===== src/rtl/cond_unit.sv =====
// Conditional-execution unit: NZCV flag register, condition check,
// write-enable gating and a Thumb-style IT block sequencer.
module cond_unit #(
  parameter int IT_DEPTH = 4,
  parameter int NWE      = 3,
  localparam int LW      = $clog2(IT_DEPTH + 1)
) (
  input  logic                clk,
  input  logic                reset,
  input  logic [3:0]          Cond,
  input  logic [3:0]          ALUFlags,
  input  logic [1:0]          FlagW,
  input  logic [NWE-1:0]      WeIn,
  input  logic                Advance,
  input  logic                ItStart,
  input  logic [3:0]          ItCond,
  input  logic [IT_DEPTH-1:0] ItMask,
  input  logic [LW-1:0]       ItLen,
  output logic [NWE-1:0]      WeOut,
  output logic                CondEx,
  output logic [3:0]          Flags,
  output logic                ItActive,
  output logic [LW-1:0]       ItRemain
);

  typedef enum logic {
    IDLE   = 1'b0,
    ACTIVE = 1'b1
  } state_e;

  localparam logic [LW-1:0] DEPTH_L = LW'(IT_DEPTH);
  localparam logic [3:0]    AL      = 4'b1110;

  state_e              state_q;
  logic [3:0]          flags_q;
  logic [3:0]          cond_q;
  logic [IT_DEPTH-1:0] mask_q;
  logic [LW-1:0]       remain_q;
  logic [LW-1:0]       slot_q;

  logic       slot_bit;
  logic [3:0] eff_cond;
  logic       n_f, z_f, c_f, v_f;
  logic       len_ok;

  always_comb begin
    slot_bit = 1'b0;
    for (int i = 0; i < IT_DEPTH; i++) begin
      if (slot_q == LW'(i)) slot_bit = mask_q[i];
    end
  end

  // A clear mask bit selects the inverse condition, except for AL,
  // which has no meaningful inverse.
  always_comb begin
    eff_cond = Cond;
    if (state_q == ACTIVE) begin
      if (cond_q == AL || slot_bit)
        eff_cond = cond_q;
      else
        eff_cond = {cond_q[3:1], ~cond_q[0]};
    end
  end

  assign n_f = flags_q[3];
  assign z_f = flags_q[2];
  assign c_f = flags_q[1];
  assign v_f = flags_q[0];

  always_comb begin
    CondEx = 1'b0;
    case (eff_cond)
      4'b0000: CondEx = z_f;
      4'b0001: CondEx = ~z_f;
      4'b0010: CondEx = c_f;
      4'b0011: CondEx = ~c_f;
      4'b0100: CondEx = n_f;
      4'b0101: CondEx = ~n_f;
      4'b0110: CondEx = v_f;
      4'b0111: CondEx = ~v_f;
      4'b1000: CondEx = c_f & ~z_f;
      4'b1001: CondEx = ~c_f | z_f;
      4'b1010: CondEx = (n_f == v_f);
      4'b1011: CondEx = (n_f != v_f);
      4'b1100: CondEx = ~z_f & (n_f == v_f);
      4'b1101: CondEx = z_f | (n_f != v_f);
      4'b1110: CondEx = 1'b1;
      default: CondEx = 1'b0;
    endcase
  end

  assign len_ok = (ItLen != '0) && (ItLen <= DEPTH_L);

  always_ff @(posedge clk) begin
    if (reset) begin
      state_q  <= IDLE;
      flags_q  <= '0;
      cond_q   <= '0;
      mask_q   <= '0;
      remain_q <= '0;
      slot_q   <= '0;
    end else if (Advance) begin
      if (CondEx) begin
        if (FlagW[1]) flags_q[3:2] <= ALUFlags[3:2];
        if (FlagW[0]) flags_q[1:0] <= ALUFlags[1:0];
      end
      unique case (state_q)
        IDLE: begin
          if (ItStart && len_ok) begin
            state_q  <= ACTIVE;
            cond_q   <= ItCond;
            mask_q   <= ItMask;
            remain_q <= ItLen;
            slot_q   <= '0;
          end
        end
        ACTIVE: begin
          remain_q <= remain_q - LW'(1);
          slot_q   <= slot_q + LW'(1);
          if (remain_q == LW'(1)) state_q <= IDLE;
        end
        default: state_q <= IDLE;
      endcase
    end
  end

  assign WeOut    = WeIn & {NWE{CondEx & Advance}};
  assign Flags    = flags_q;
  assign ItActive = (state_q == ACTIVE);
  assign ItRemain = remain_q;

endmodule


===== config.mk =====
export PLATFORM = ihp-sg13g2
export DESIGN_NAME = cond_unit
export DESIGN_NICKNAME = d
export VERILOG_FILES = /design/src/rtl/cond_unit.sv
export SDC_FILE = /design/constraint.sdc
export NUM_CORES = 1
export LEC_CHECK = 0
export ABC_AREA = 1
export BUFFER_PORTS_ARGS = -buffer_cell sg13g2_buf_2
export CAP_MARGIN = 20
export CORE_MARGIN = 35
export CORE_UTILIZATION = 25
export DETAILED_ROUTE_END_ITERATION = 10
export PLACE_DENSITY_LB_ADDON = 0.05
export SYNTH_ARGS = -nofsm -noshare
export SYNTH_HDL_FRONTEND = slang
export SYNTH_SLANG_ARGS = --single-unit

===== constraint.sdc =====
create_clock -name clk -period 1.68 [get_ports clk]
set_clock_uncertainty 0.15 [all_clocks]
set_input_delay 0.084 -clock clk [delete_from_list [all_inputs] [get_ports clk]]
set_output_delay 0.084 -clock clk [all_outputs]
set_load 0.03 [all_outputs]

Word-level counts from Yosys, hierarchy flattened
Cells that the tools add are included.
{"block": "word_totals", "reg_bits": 19, "out_inout_bits": 12, "wordCells": 68}
{"block": "op_classes", "n_addsub": 2, "n_lt_le_gt_ge": 1, "n_eq_ne": 22, "muxes": 14, "bitwise": 12, "n_reduce_logical": 10}
{"cell": "4-bit equality test (second input constant)", "n": 8}
{"cell": "4-bit by 3-bit equality test with 1-bit output (second input constant)", "n": 4}
{"cell": "1-bit one-hot mux with 15 select lines", "n": 1}
{"cell": "3-bit one-hot mux with 2 select lines", "n": 2}
{"cell": "3-bit AND reduction", "n": 3}
{"cell": "4-bit by 2-bit equality test with 1-bit output (second input constant)", "n": 2}
{"cell": "1-bit 2-to-1 mux", "n": 7}
{"cell": "3-bit by 1-bit equality test with 1-bit output (second input constant)", "n": 2}
{"cell": "3-bit by 2-bit equality test with 1-bit output (second input constant)", "n": 2}
{"cell": "3-bit 2-to-1 mux", "n": 2}
{"cell": "1-bit NOT", "n": 6}
{"cell": "4-bit by 1-bit equality test with 1-bit output (second input constant)", "n": 1}
{"cell": "4-bit logical NOT", "n": 1}
{"cell": "4-bit 2-to-1 mux", "n": 1}
{"cell": "3-bit by 1-bit adder with 3-bit output (second input constant)", "n": 1}
{"cell": "1-bit bitwise AND", "n": 3}
{"cell": "3-bit bitwise AND", "n": 1}
{"cell": "3-bit <= comparator (second input constant)", "n": 1}
{"cell": "3-bit logical NOT", "n": 1}
{"cell": "3-bit nonzero test", "n": 1}
{"cell": "3-bit by 1-bit subtractor with 3-bit output (second input constant)", "n": 1}
{"cell": "1-bit logical AND", "n": 2}
{"cell": "2-bit != test (second input constant)", "n": 1}
{"cell": "1-bit OR", "n": 2}
{"cell": "5 further kinds", "n": 5}

Longest topological paths before layout
Gate-level depths: netlist (run 1).
{"block": "depth", "ltp_word": 12, "ltp_mapped": 16, "ltp_nobuf": 14}

Worst setup path after synthesis (run 1)
No wires, ideal clock.
{"block": "synth_path", "path_kind": "register -> output", "start": "register state_q, in the netlist ItActive", "end": "output WeOut[0]", "arrival_time_ps": 1394, "t_required_ps": 1446, "slack_ps": 52, "stages_incl_launch_ff": 12, "path_buffers": 2, "path_cell_list": "dfrbpq_1 buf_8 o21ai_1 inv_1 a21oi_1 a22oi_1 nand3_1 nand3_1 nand3_1 buf_4 nand2_1 nor2b_1"}
{"block": "synth_between", "elab_chain_cells": 5}
{"element": "start: declaration", "line": "34", "text": "state_e state_q;"}
{"element": "start signal: assignment", "line": "96", "text": "state_q <= IDLE;"}
{"element": "start signal: assignment", "line": "110", "text": "state_q <= ACTIVE;"}
{"element": "start signal: assignment", "line": "120", "text": "if (remain_q == LW'(1)) state_q <= IDLE;"}
{"element": "4-bit 2-to-1 mux *", "line": "57", "text": "if (state_q == ACTIVE) begin"}
{"element": "4-bit equality test (tied with other cells)", "line": "72", "text": "case (eff_cond)"}
{"element": "1-bit one-hot mux with 15 select lines *", "line": "72"}
{"element": "net CondEx", "line": "20", "text": "output logic CondEx,"}
{"element": "1-bit bitwise AND *", "line": "127", "text": "assign WeOut = WeIn & {NWE{CondEx & Advance}};"}
{"element": "3-bit bitwise AND *", "line": "127"}
{"element": "end: declaration", "line": "19", "text": "output logic [NWE-1:0] WeOut,"}
The timed path passes the listed nets; every way through them passes the cells marked *.

Worst setup path in the final report (run 1)
{"block": "layout_path", "start": "register state_q, in the netlist ItActive", "end": "output WeOut[0]"}
{"block": "layout_between", "elab_chain_cells": 5}
{"element": "4-bit 2-to-1 mux *", "line": "57"}
{"element": "4-bit equality test (tied with other cells)", "line": "72"}
{"element": "1-bit one-hot mux with 15 select lines *", "line": "72"}
{"element": "1-bit bitwise AND *", "line": "127"}
{"element": "3-bit bitwise AND *", "line": "127"}
Mark *: on every way between the ends. The rest lies on a longest branch, timed or not.

==> impl_metrics.py, run 1 <==
metrics = {
    "die": {
        "fp.dieH_um": 165,
        "initial_core_util_pct": 26.2,
        "coreArea_um2": 8530,
        "tap_cells": 0,
        "pin_count": 40,
        "die_x_um": 165,
        "rows": 24,
        "die_area_um2": 27100,
    },
    "critical_path": {
        "max_stage_delay_ps": 240,
        "crit_type": "reg2out",
        "slowest_stage": "dfrbpq_2",
        "cp-start-kind": "flop",
        "end_kind": "output port",
        "crit_chain": "buf_2, a21oi_2, nand2_2, nor2_2, nor2_1, nand2_1, nand2_1, nand3_1, nand2_1, nand3_1, nand2_2, nor2b_1, buf_2",
        "required_ps": 1450,
        "cpMostUsedCell": "nand2_1",
        "cp.arrival_ps": 1410,
        "path_delay_family": "simple AND/OR/NAND/NOR gates",
        "ff2ff_setup_slack_ps": 60,
        "path_buf_inv": 2,
        "crit_fanout": 8,
    },
    "grt": {
        "grt_pass1_wl_um": 8680,
        "grt_max_degree": 9,
        "overflow": 0,
        "antenna_found_initial": 0,
        "track_usage_pct": 2.96,
        "grt_pass1_vias": 1361,
    },
    "layout": {
        "drive_above_1_share_pct": 27.9,
        "fin_util_pct": 36.7,
        "nFillCells": 603,
        "nNetsFinal": 291,
        "n_antenna_cell": 0,
        "final_cell_count_no_fill": 262,
        "final_cell_area_um2": 3130,
        "syn_to_final_growth_pct": 40.3,
    },
    "timing": {
        "fin_crit_ps": 1640,
        "tightest_slew_ps": 196,
        "setup-violations-final": 0,
        "final_max_slew_viol_count": 0,
        "max_slew_margin_pct": 92.2,
        "finalHoldViolCount": 0,
        "max_freq_mhz": 608,
        "period_share_pct": 97.9,
        "rsz0062_at_grt": "yes",
        "drv_fanout": 0,
        "fin_hold_ws_ps": 19.8,
    },
    "power": {
        "pwr-share-comb_pct": 21.4,
        "power_switching_mw": 0.252,
        "fin_total_pwr_mw": 1.12,
        "power.share.clock_pct": 19.7,
        "intPower_mw": 0.869,
        "p_leak_nw": 345,
        "p_sw_share_pct": 22.5,
        "vdd_drop_max_mv": 3.33,
        "seq_power_share_pct": 58.9,
        "p_per_area_nw_per_um2": 358,
    },
    "yosys": {
        "synth_cell_types": 23,
        "syn_area_um2": 2230,
        "synthCells": 173,
        "synth.area.top_cells": "dfrbpq_1 (42%), nand2_1 (8.4%), a21oi_1 (7.7%)",
        "yosysWarnings": 1,
        "ys.flop_type": "dfrbpq_1",
        "synth.top_cell.area_share_pct": 41.7,
        "synth_top_cell_by_area": "dfrbpq_1",
        "ys_seq_area_share_pct": 41.7,
        "syn_avg_cell_area_um2": 12.9,
        "ys_seq_elements": 19,
    },
    "routing": {
        "viasPerCell": 4.95,
        "vias": 1297,
        "drc": 0,
        "routed_wl_um": 5760,
        "drt_pass1_iterations": 4,
        "drt_iter0_drc": 50,
        "ant_nets": 0,
        "wire_per_inst_um": 22.0,
    },
    "place": {
        "numPortBuffers": 39,
        "dp_cells": 233,
        "routabilityCongestion": 0.492,
        "postPlaceCellArea_um2": 2690,
        "hpwlAfterDp_um": 4700,
    },
    "worst_hold_path": {
        "min_path_type": "in2reg",
    },
    "clock_network": {
        "cts_max_level": 2,
        "clk_pin_slew_ps": 40,
        "root_buffer": "buf_4",
        "clkSinkCount": 19,
        "clk_latency_ps": 190,
        "clk_path_buf_depth": 2,
        "numCtsBuffers": 5,
        "cts_tree": "built",
    },
    "outcome": {
        "status": "complete, no violations",
    },
    "run": {
        "drv_cap": 0,
    },
}
-- placed cells by master (no fill, tap or decap), drive strengths merged --
master / synthesis / layout
buf: 5 / 64
inv: 28 / 29
nand2: 26 / 26
tiehi: 1 / 19
dfrbpq: 19 / 19
a21oi: 19 / 19
o21ai: 15 / 15
nor2: 13 / 13
nand3: 11 / 11
dlygate4sd3: 0 / 11
nor2b: 10 / 10
nand2b: 8 / 8
nor3: 5 / 5
nand4: 5 / 5
a22oi: 2 / 2
xnor2: 1 / 1
nand3b: 1 / 1
and3: 1 / 1
nor4: 1 / 1
xor2: 1 / 1
a221oi: 1 / 1
-- cells in the mapped netlist, types with 2 or more instances --
| master | instances |
|---|---|
| inv_1 | 28 |
| dfrbpq_1 | 19 |
| buf_4 | 2 |
| o21ai_1 | 15 |
| nor2_1 | 12 |
| nand2b_1 | 8 |
| nor3_1 | 5 |
| a22oi_1 | 2 |
| nor2b_1 | 10 |
| nand2_1 | 26 |
| nand4_1 | 5 |
| nand3_1 | 11 |
| buf_8 | 2 |
| a21oi_1 | 19 |
-- power by group through the flow --
stage | Sequential [mW] | Combinational [mW] | Clock, mW
after floorplan | 0.675 | 0.120 | 0
final | 0.660 | 0.239 | 0.221
after global placement | 0.666 | 0.192 | 0
after global routing | 0.662 | 0.268 | 0.247
after detailed placement | 0.667 | 0.193 | 0
after CTS | 0.660 | 0.226 | 0.231
-- tightest hold or removal path, cell delays in order --
cell and delay [ps]:
buf_2 70, nand4_1 50, nand2_1 50, nor2b_1 50
-- final timing paths --
kind,to,cells past startpoint,startpoint
worst max-delay path,WeOut[0],13,ItActive
worst min-delay path,Flags[0],4,FlagW[0]
worst max register to register,Flags[0],15,ItActive
worst min register to register,cond_q[0],2,cond_q[0]
-- state kept, by name, summed over array words and instances (netlist names) --
register	cells
cond_q	4
ItRemain	3
slot_q	3
mask_q	4
ItActive	1
Flags	4
-- metal layers --
layer	up-vias	wire, um	GRT usage, %
Metal3	8	2080	4.08
Metal4	0	30	0
Metal5	-	0	0
Metal2	552	3650	8.22
Metal1	737	-	-
-- cell type report --
class	instances	area, um2	area share (%)
Sequential cell	19	936	29.9
Tie cell	19	138	4.40
Clock inverter	1	5.44	0.174
Inverter	28	154	4.92
Clock buffer	5	72.6	2.32
Multi-Input combinational cell	120	1130	36.1
Timing Repair Buffer	70	697	22.2
-- logic make-up after synthesis --
group | Yosys count | synth area share, %
other cells | 1 | 0.325
compound gates | 37 | 15.4
flops | 19 | 41.7
xor+xnor | 2 | 1.30
buf+inv | 33 | 10.6
simple gates | 81 | 30.7
-- what timing repair did --
| action | 4_1_cts | 5_1_grt |
|---|---|---|
| hold endpoints to repair | 14 | 0 |
| hold buffers | 11 | 0 |
| gates resized for setup | 11 | 16 |
| endpoints found under the setup margin | 8 | 9 |
| pin swaps | 4 | 9 |
| setup buffers | 9 | 5 |
-- through the flow --
stage	setup TNS [ps]	setup WS, ps
after floorplan	0	51.9
after detailed placement	-112	-22.4
after global placement	0	29.2
after CTS	0	18.0
after global routing	-914	-144
final	0	35.4
No activity file was read; power rests on OpenSTA's default activity.
==> inputs of run 2 (changes only) <==
--- a/config.mk
+++ b/config.mk
@@ -8,6 +8,7 @@
 export ABC_AREA = 1
 export BUFFER_PORTS_ARGS = -buffer_cell sg13g2_buf_2
 export CAP_MARGIN = 20
+export CORE_ASPECT_RATIO = 1.2
 export CORE_MARGIN = 35
 export CORE_UTILIZATION = 25
 export DETAILED_ROUTE_END_ITERATION = 10
==> run 2 against run 1 <==
  * Non-clock buffer count decreased by 5
  * Hold slack got worse by 7.5 ps
  * Final area decreased by 0.98%
  * Clock-buffer cell count did not move
  * Critical path depth increased by 1
  * Clock power rose by 4%
  * Total power up 0.31%
  * Core utilization barely moved
  * Setup slack lost 17 ps
  * Sequential share of layout area rose by 0.30 points
  * Die area is 0.20% higher
  * Critical path type unchanged
  * Critical endpoint is now WeOut[1]
==> impl_metrics.py, run 2 (synthesis results as in run 1) <==
metrics = {
    "routing": {
        "routed_wl_um": 5760,
        "vias": 1268,
        "viasPerCell": 4.93,
        "wire_per_inst_um": 22.4,
        "drt_iter0_drc": 48,
        "drt_pass1_iterations": 4,
        "drc": 0,
        "ant_nets": 0,
    },
    "clock_network": {
        "clk_path_buf_depth": 2,
        "clkSinkCount": 19,
        "clk_latency_ps": 190,
        "numCtsBuffers": 5,
        "cts_tree": "built",
        "root_buffer": "buf_4",
        "clk_pin_slew_ps": 50,
        "cts_max_level": 2,
    },
    "timing": {
        "drv_fanout": 0,
        "finalHoldViolCount": 0,
        "tightest_slew_ps": 218,
        "setup-violations-final": 0,
        "finalWorstSetupSlack_ps": 18.8,
        "final_max_slew_viol_count": 0,
        "period_share_pct": 98.9,
        "fin_crit_ps": 1660,
        "max_slew_margin_pct": 91.3,
        "setup-tns-final_ps": 0,
        "rsz0062_at_grt": "yes",
        "max_freq_mhz": 602,
    },
    "layout": {
        "regArea_um2": 936,
        "n_antenna_cell": 0,
        "syn_to_final_growth_pct": 38.9,
        "final_cell_count_no_fill": 257,
        "nFillCells": 600,
        "drive_above_1_share_pct": 26.5,
        "layout_commonest_cell": "buf_2",
        "mostFrequentLayoutCells": "buf_2 (41), inv_1 (27), nand2_1 (22)",
        "fin_util_pct": 36.7,
        "nNetsFinal": 286,
        "multi_input_area_um2": 1120,
    },
    "critical_path": {
        "worst-path-stages": 14,
        "crit_start": "ItActive",
        "path_buf_inv": 4,
        "r2r-start": "ItActive",
        "path_delay_family": "simple AND/OR/NAND/NOR gates",
        "reg2reg_depth": 13,
        "cp.arrival_ps": 1430,
        "max_stage_delay_ps": 250,
        "end_kind": "output port",
        "crit_type": "reg2out",
        "setup.worst_path.end": "WeOut[1]",
        "crit_chain": "nand2_2, o21ai_1, buf_2, buf_1, nor2_2, nor2b_1, a21oi_1, nand2_1, nand2_1, nand3_1, buf_2, nand2_2, nor2b_1, buf_2",
        "rr_endpoint": "Flags[2]",
        "crit_fanout": 8,
        "cp-start-kind": "flop",
        "slowest_stage": "dfrbpq_2",
        "required_ps": 1450,
        "ff2ff_setup_slack_ps": 60,
        "cpMostUsedCell": "buf_2",
    },
    "grt": {
        "grt_pass1_wl_um": 8650,
        "grt_pass1_vias": 1331,
        "antenna_found_initial": 0,
        "grt_max_degree": 9,
        "track_usage_pct": 2.91,
        "overflow": 0,
    },
    "die": {
        "tap_cells": 0,
        "fp.dieH_um": 174,
        "initial_core_util_pct": 26.5,
        "pin_count": 40,
        "coreArea_um2": 8440,
        "die_x_um": 156,
        "rows": 26,
        "die_area_um2": 27100,
    },
    "power": {
        "vdd_drop_max_mv": 2.41,
        "p_per_area_nw_per_um2": 362,
        "p_leak_nw": 340,
    },
    "place": {
        "numPortBuffers": 39,
        "hpwlAfterDp_um": 4650,
        "dp_cells": 235,
        "preCtsSetupSlack_ps": 37.7,
        "routabilityCongestion": 0.497,
    },
    "run": {
        "drv_cap": 0,
    },
    "worst_hold_path": {
        "min_path_type": "in2reg",
    },
    "outcome": {
        "status": "complete, no violations",
    },
}
[run 2: changes by cell type in the layout (fill, tap and decap cells not counted), moves of 3 or more]
cell,before,now
nand2_1,19,22
buf_1,13,10
buf_2,45,41
nand2_2,7,4
[run 2: power breakdown]
group / switching [mW] / total (mW) / internal, mW
Combinational: 0.127 / 0.236 / 0.109
Sequential: 0.0143 / 0.659 / 0.645
Clock: 0.117 / 0.229 / 0.111
[run 2: area by class of cell]
type                            count  area share [%]
Multi-Input combinational cell    120            36.0
Sequential cell                    19            30.2
Tie cell                           19            4.44
Clock inverter                      1           0.175
Timing Repair Buffer               65            21.8
Clock buffer                        5            2.34
Inverter                           28            5.03
[run 2: timing repair]
action,in CTS,in global routing
setup buffers,3,3
endpoints found under the setup margin,4,8
pin swaps,1,6
hold buffers,11,0
resized for setup,7,18
endpoints found under the hold margin,14,0
[run 2: worst register-to-register path: cells and delay by family, from the launching register on]
kind                   cells  stage delay (ps)
flip-flops                 1              250
buffers and inverters      3              310
AO/OA/AOI/OAI              3              220
AND/OR/NAND/NOR            7              560
[run 2: how the worst min path moves through the flow]
stage | start | end | slack, ps | depth (start not counted)
after floorplan | reset | ItRemain[0] | -10 | 1
after global placement | ItMask[0] | mask_q[0] | 100 | 3
after detailed placement | ItMask[2] | mask_q[2] | 100 | 3
after CTS | Advance | ItActive | 4 | 3
after global routing | FlagW[1] | Flags[2] | 10 | 4
final | Advance | ItActive | 10 | 3
[run 2: metal layers]
metal / up-vias / share of wire [%] / wire length [um] / track usage [%]
Metal3: 10 / 39 / 2270 / 4.47
Metal2: 530 / 60 / 3440 / 7.44
Metal4: 0 / 0.95 / 55 / 0
Metal5: - / 0 / 0 / 0
Metal1: 728 / - / - / -
[run 2: through the flow]
step | hold WS, ps | area, um2 | total power [mW]
floorplan | -13.3 | 2360 | 0.795
global placement | 102 | 2710 | 0.864
detailed placement | 100 | 2710 | 0.863
CTS | 4.14 | 3010 | 1.12
global route | 14.8 | 3100 | 1.18
finish | 12.2 | 3100 | 1.12
==> inputs of run 3 (changes only) <==
--- a/config.mk
+++ b/config.mk
@@ -8,9 +8,9 @@
 export ABC_AREA = 1
 export BUFFER_PORTS_ARGS = -buffer_cell sg13g2_buf_2
 export CAP_MARGIN = 20
-export CORE_ASPECT_RATIO = 1.2
 export CORE_MARGIN = 35
-export CORE_UTILIZATION = 25
+export CORE_UTILIZATION = 53
+export CTS_CLUSTER_SIZE = 6
 export DETAILED_ROUTE_END_ITERATION = 10
 export PLACE_DENSITY_LB_ADDON = 0.05
 export SYNTH_ARGS = -nofsm -noshare
==> run 3 against run 2 <==
  * First-iteration DRC count is 50% higher
  * Final cell count is 1.6% higher
  * The run now ends with negative setup slack unresolved
  * Sequential share of layout area is 0.053 points higher
  * Maximum frequency is 1.3% lower
  * Die area is 33% lower
  * Global-route usage is 1.1 points higher
  * Combinational power is 2% higher
  * Register-to-register slack worse by 60 ps
==> impl_metrics.py, run 3 (synthesis results as in run 1) <==
metrics = {
    "outcome": {
        "status": "complete, but fails checks",
        "violations": "negative setup slack",
    },
    "routing": {
        "wire_per_inst_um": 21.2,
        "drc": 0,
        "vias": 1391,
        "drt_pass1_iterations": 4,
        "ant_nets": 0,
        "viasPerCell": 5.33,
        "drt_iter0_drc": 72,
        "routed_wl_um": 5540,
    },
    "layout": {
        "layout_commonest_cell": "buf_2",
        "drive_above_1_share_pct": 25.7,
        "fin_util_pct": 79.0,
        "mostFrequentLayoutCells": "buf_2 (48), inv_1 (27), nand2_1 (20)",
        "n_antenna_cell": 0,
        "syn_to_final_growth_pct": 38.7,
        "nNetsFinal": 290,
    },
    "timing": {
        "rsz0062_at_grt": "yes",
        "finalHoldViolCount": 0,
        "final_max_slew_viol_count": 0,
        "drv_fanout": 0,
        "finalWorstSetupSlack_ps": -2.32,
        "setup-tns-final_ps": -2.32,
        "tightest_slew_ps": 237,
        "period_share_pct": 100,
        "fin_crit_ps": 1680,
        "max_freq_mhz": 594,
        "setup-violations-final": 1,
        "max_slew_margin_pct": 90.5,
        "fin_hold_ws_ps": 19.0,
    },
    "critical_path": {
        "crit_type": "reg2reg",
        "slowest_stage": "dfrbpq_2",
        "cp-start-kind": "flop",
        "crit_fanout": 8,
        "crit_chain": "buf_2, a21oi_2, buf_2, inv_2, a21oi_1, a22oi_1, nand2b_1, nand3_1, nand3_1, buf_2, buf_8, nand3_1, nand2b_1, nor2b_1",
        "required_ps": 1600,
        "max_stage_delay_ps": 240,
        "end_kind": "flop",
        "path_buf_inv": 5,
        "cp.arrival_ps": 1600,
        "path_delay_family": "simple AND/OR/NAND/NOR gates",
    },
    "power": {
        "p_per_area_nw_per_um2": 341,
        "intPower_mw": 0.817,
        "vdd_drop_max_mv": 2.56,
        "power.share.clock_pct": 14.9,
        "power_switching_mw": 0.238,
        "p_sw_share_pct": 22.6,
        "fin_total_pwr_mw": 1.06,
        "p_leak_nw": 73.0,
        "pwr-share-comb_pct": 22.8,
        "seq_power_share_pct": 62.3,
    },
    "grt": {
        "track_usage_pct": 4.05,
        "grt_pass1_wl_um": 8050,
        "antenna_found_initial": 0,
        "grt_max_degree": 9,
        "overflow": 0,
        "grt_pass1_vias": 1290,
    },
    "clock_network": {
        "clk_pin_slew_ps": 60,
        "cts_max_level": 2,
        "clkSinkCount": 19,
        "numCtsBuffers": 5,
        "clk_latency_ps": 190,
        "clk_path_buf_depth": 2,
        "root_buffer": "buf_2",
        "cts_tree": "built",
    },
    "die": {
        "rows": 16,
        "initial_core_util_pct": 57.0,
        "pin_count": 40,
        "die_area_um2": 18200,
        "die_x_um": 135,
        "coreArea_um2": 3920,
        "tap_cells": 0,
        "fp.dieH_um": 135,
    },
    "worst_hold_path": {
        "min_path_type": "in2reg",
    },
    "place": {
        "routabilityCongestion": 0.507,
        "numPortBuffers": 39,
        "preCtsSetupSlack_ps": 3.05,
        "hpwlAfterDp_um": 4290,
    },
    "run": {
        "drv_cap": 0,
    },
}
==> run 3: changes by cell type in the layout (fill, tap and decap cells not counted), sizes merged <==
| cell | delta |
|---|---|
| buf | +3 |
| dlygate4sd3 | +1 |
==> run 3: final timing paths <==
check / from / to / slack [ps] / cells after the start
max: ItActive / Flags[1] / -2 / 14
min: FlagW[0] / Flags[0] / 20 / 4
max reg2reg: ItActive / Flags[1] / -2 / 14
min reg2reg: cond_q[3] / cond_q[3] / 180 / 2
==> run 3: final cells by class <==
cell class	instances	area, um2
Clock buffer	5	45.4
Clock inverter	1	5.44
Fill cell	172	822
Inverter	28	156
Multi-Input combinational cell	120	1100
Sequential cell	19	936
Tie cell	19	138
Timing Repair Buffer	69	711
==> run 3: per-stage QoR <==
stage,cells,area [um2]
2_1_floorplan,191,2360
3_3_place_gp,230,2670
3_5_place_dp,230,2670
4_1_cts,251,2950
5_1_grt,261,3100
6_report,261,3100
==> run 3: power by group through the flow <==
stage / combinational [mW] / sequential [mW] / clock (mW)
after detailed placement: 0.186 / 0.666 / 0
after floorplan: 0.120 / 0.675 / 0
final: 0.240 / 0.658 / 0.158
after global routing: 0.261 / 0.659 / 0.180
after global placement: 0.181 / 0.666 / 0
after CTS: 0.211 / 0.657 / 0.163
==> run 3: repair_timing <==
action | 4_1_cts | 5_1_grt
gates cloned | 0 | 0
setup buffers | 3 | 10
endpoints found under the hold margin | 14 | 0
endpoints found under the setup margin | 4 | 9
gates resized for setup | 6 | 17
hold buffers | 12 | 0
pin swaps | 1 | 8
==> run 3: worst reg2reg max path: cells and delay by family (launching register included) <==
kind	cells	stage delay, ps
buffers and inverters	5	420
and+or+nand+nor	6	540
AOI/OAI and AO/OA	3	220
DFF	1	240
==> run 3: routing by layer <==
metal	share of wire, %	wire, um	global-route usage [%]
Metal5	0.14	8	0
Metal4	2.7	148	0
Metal3	34	1860	5.09
Metal2	64	3520	11.8
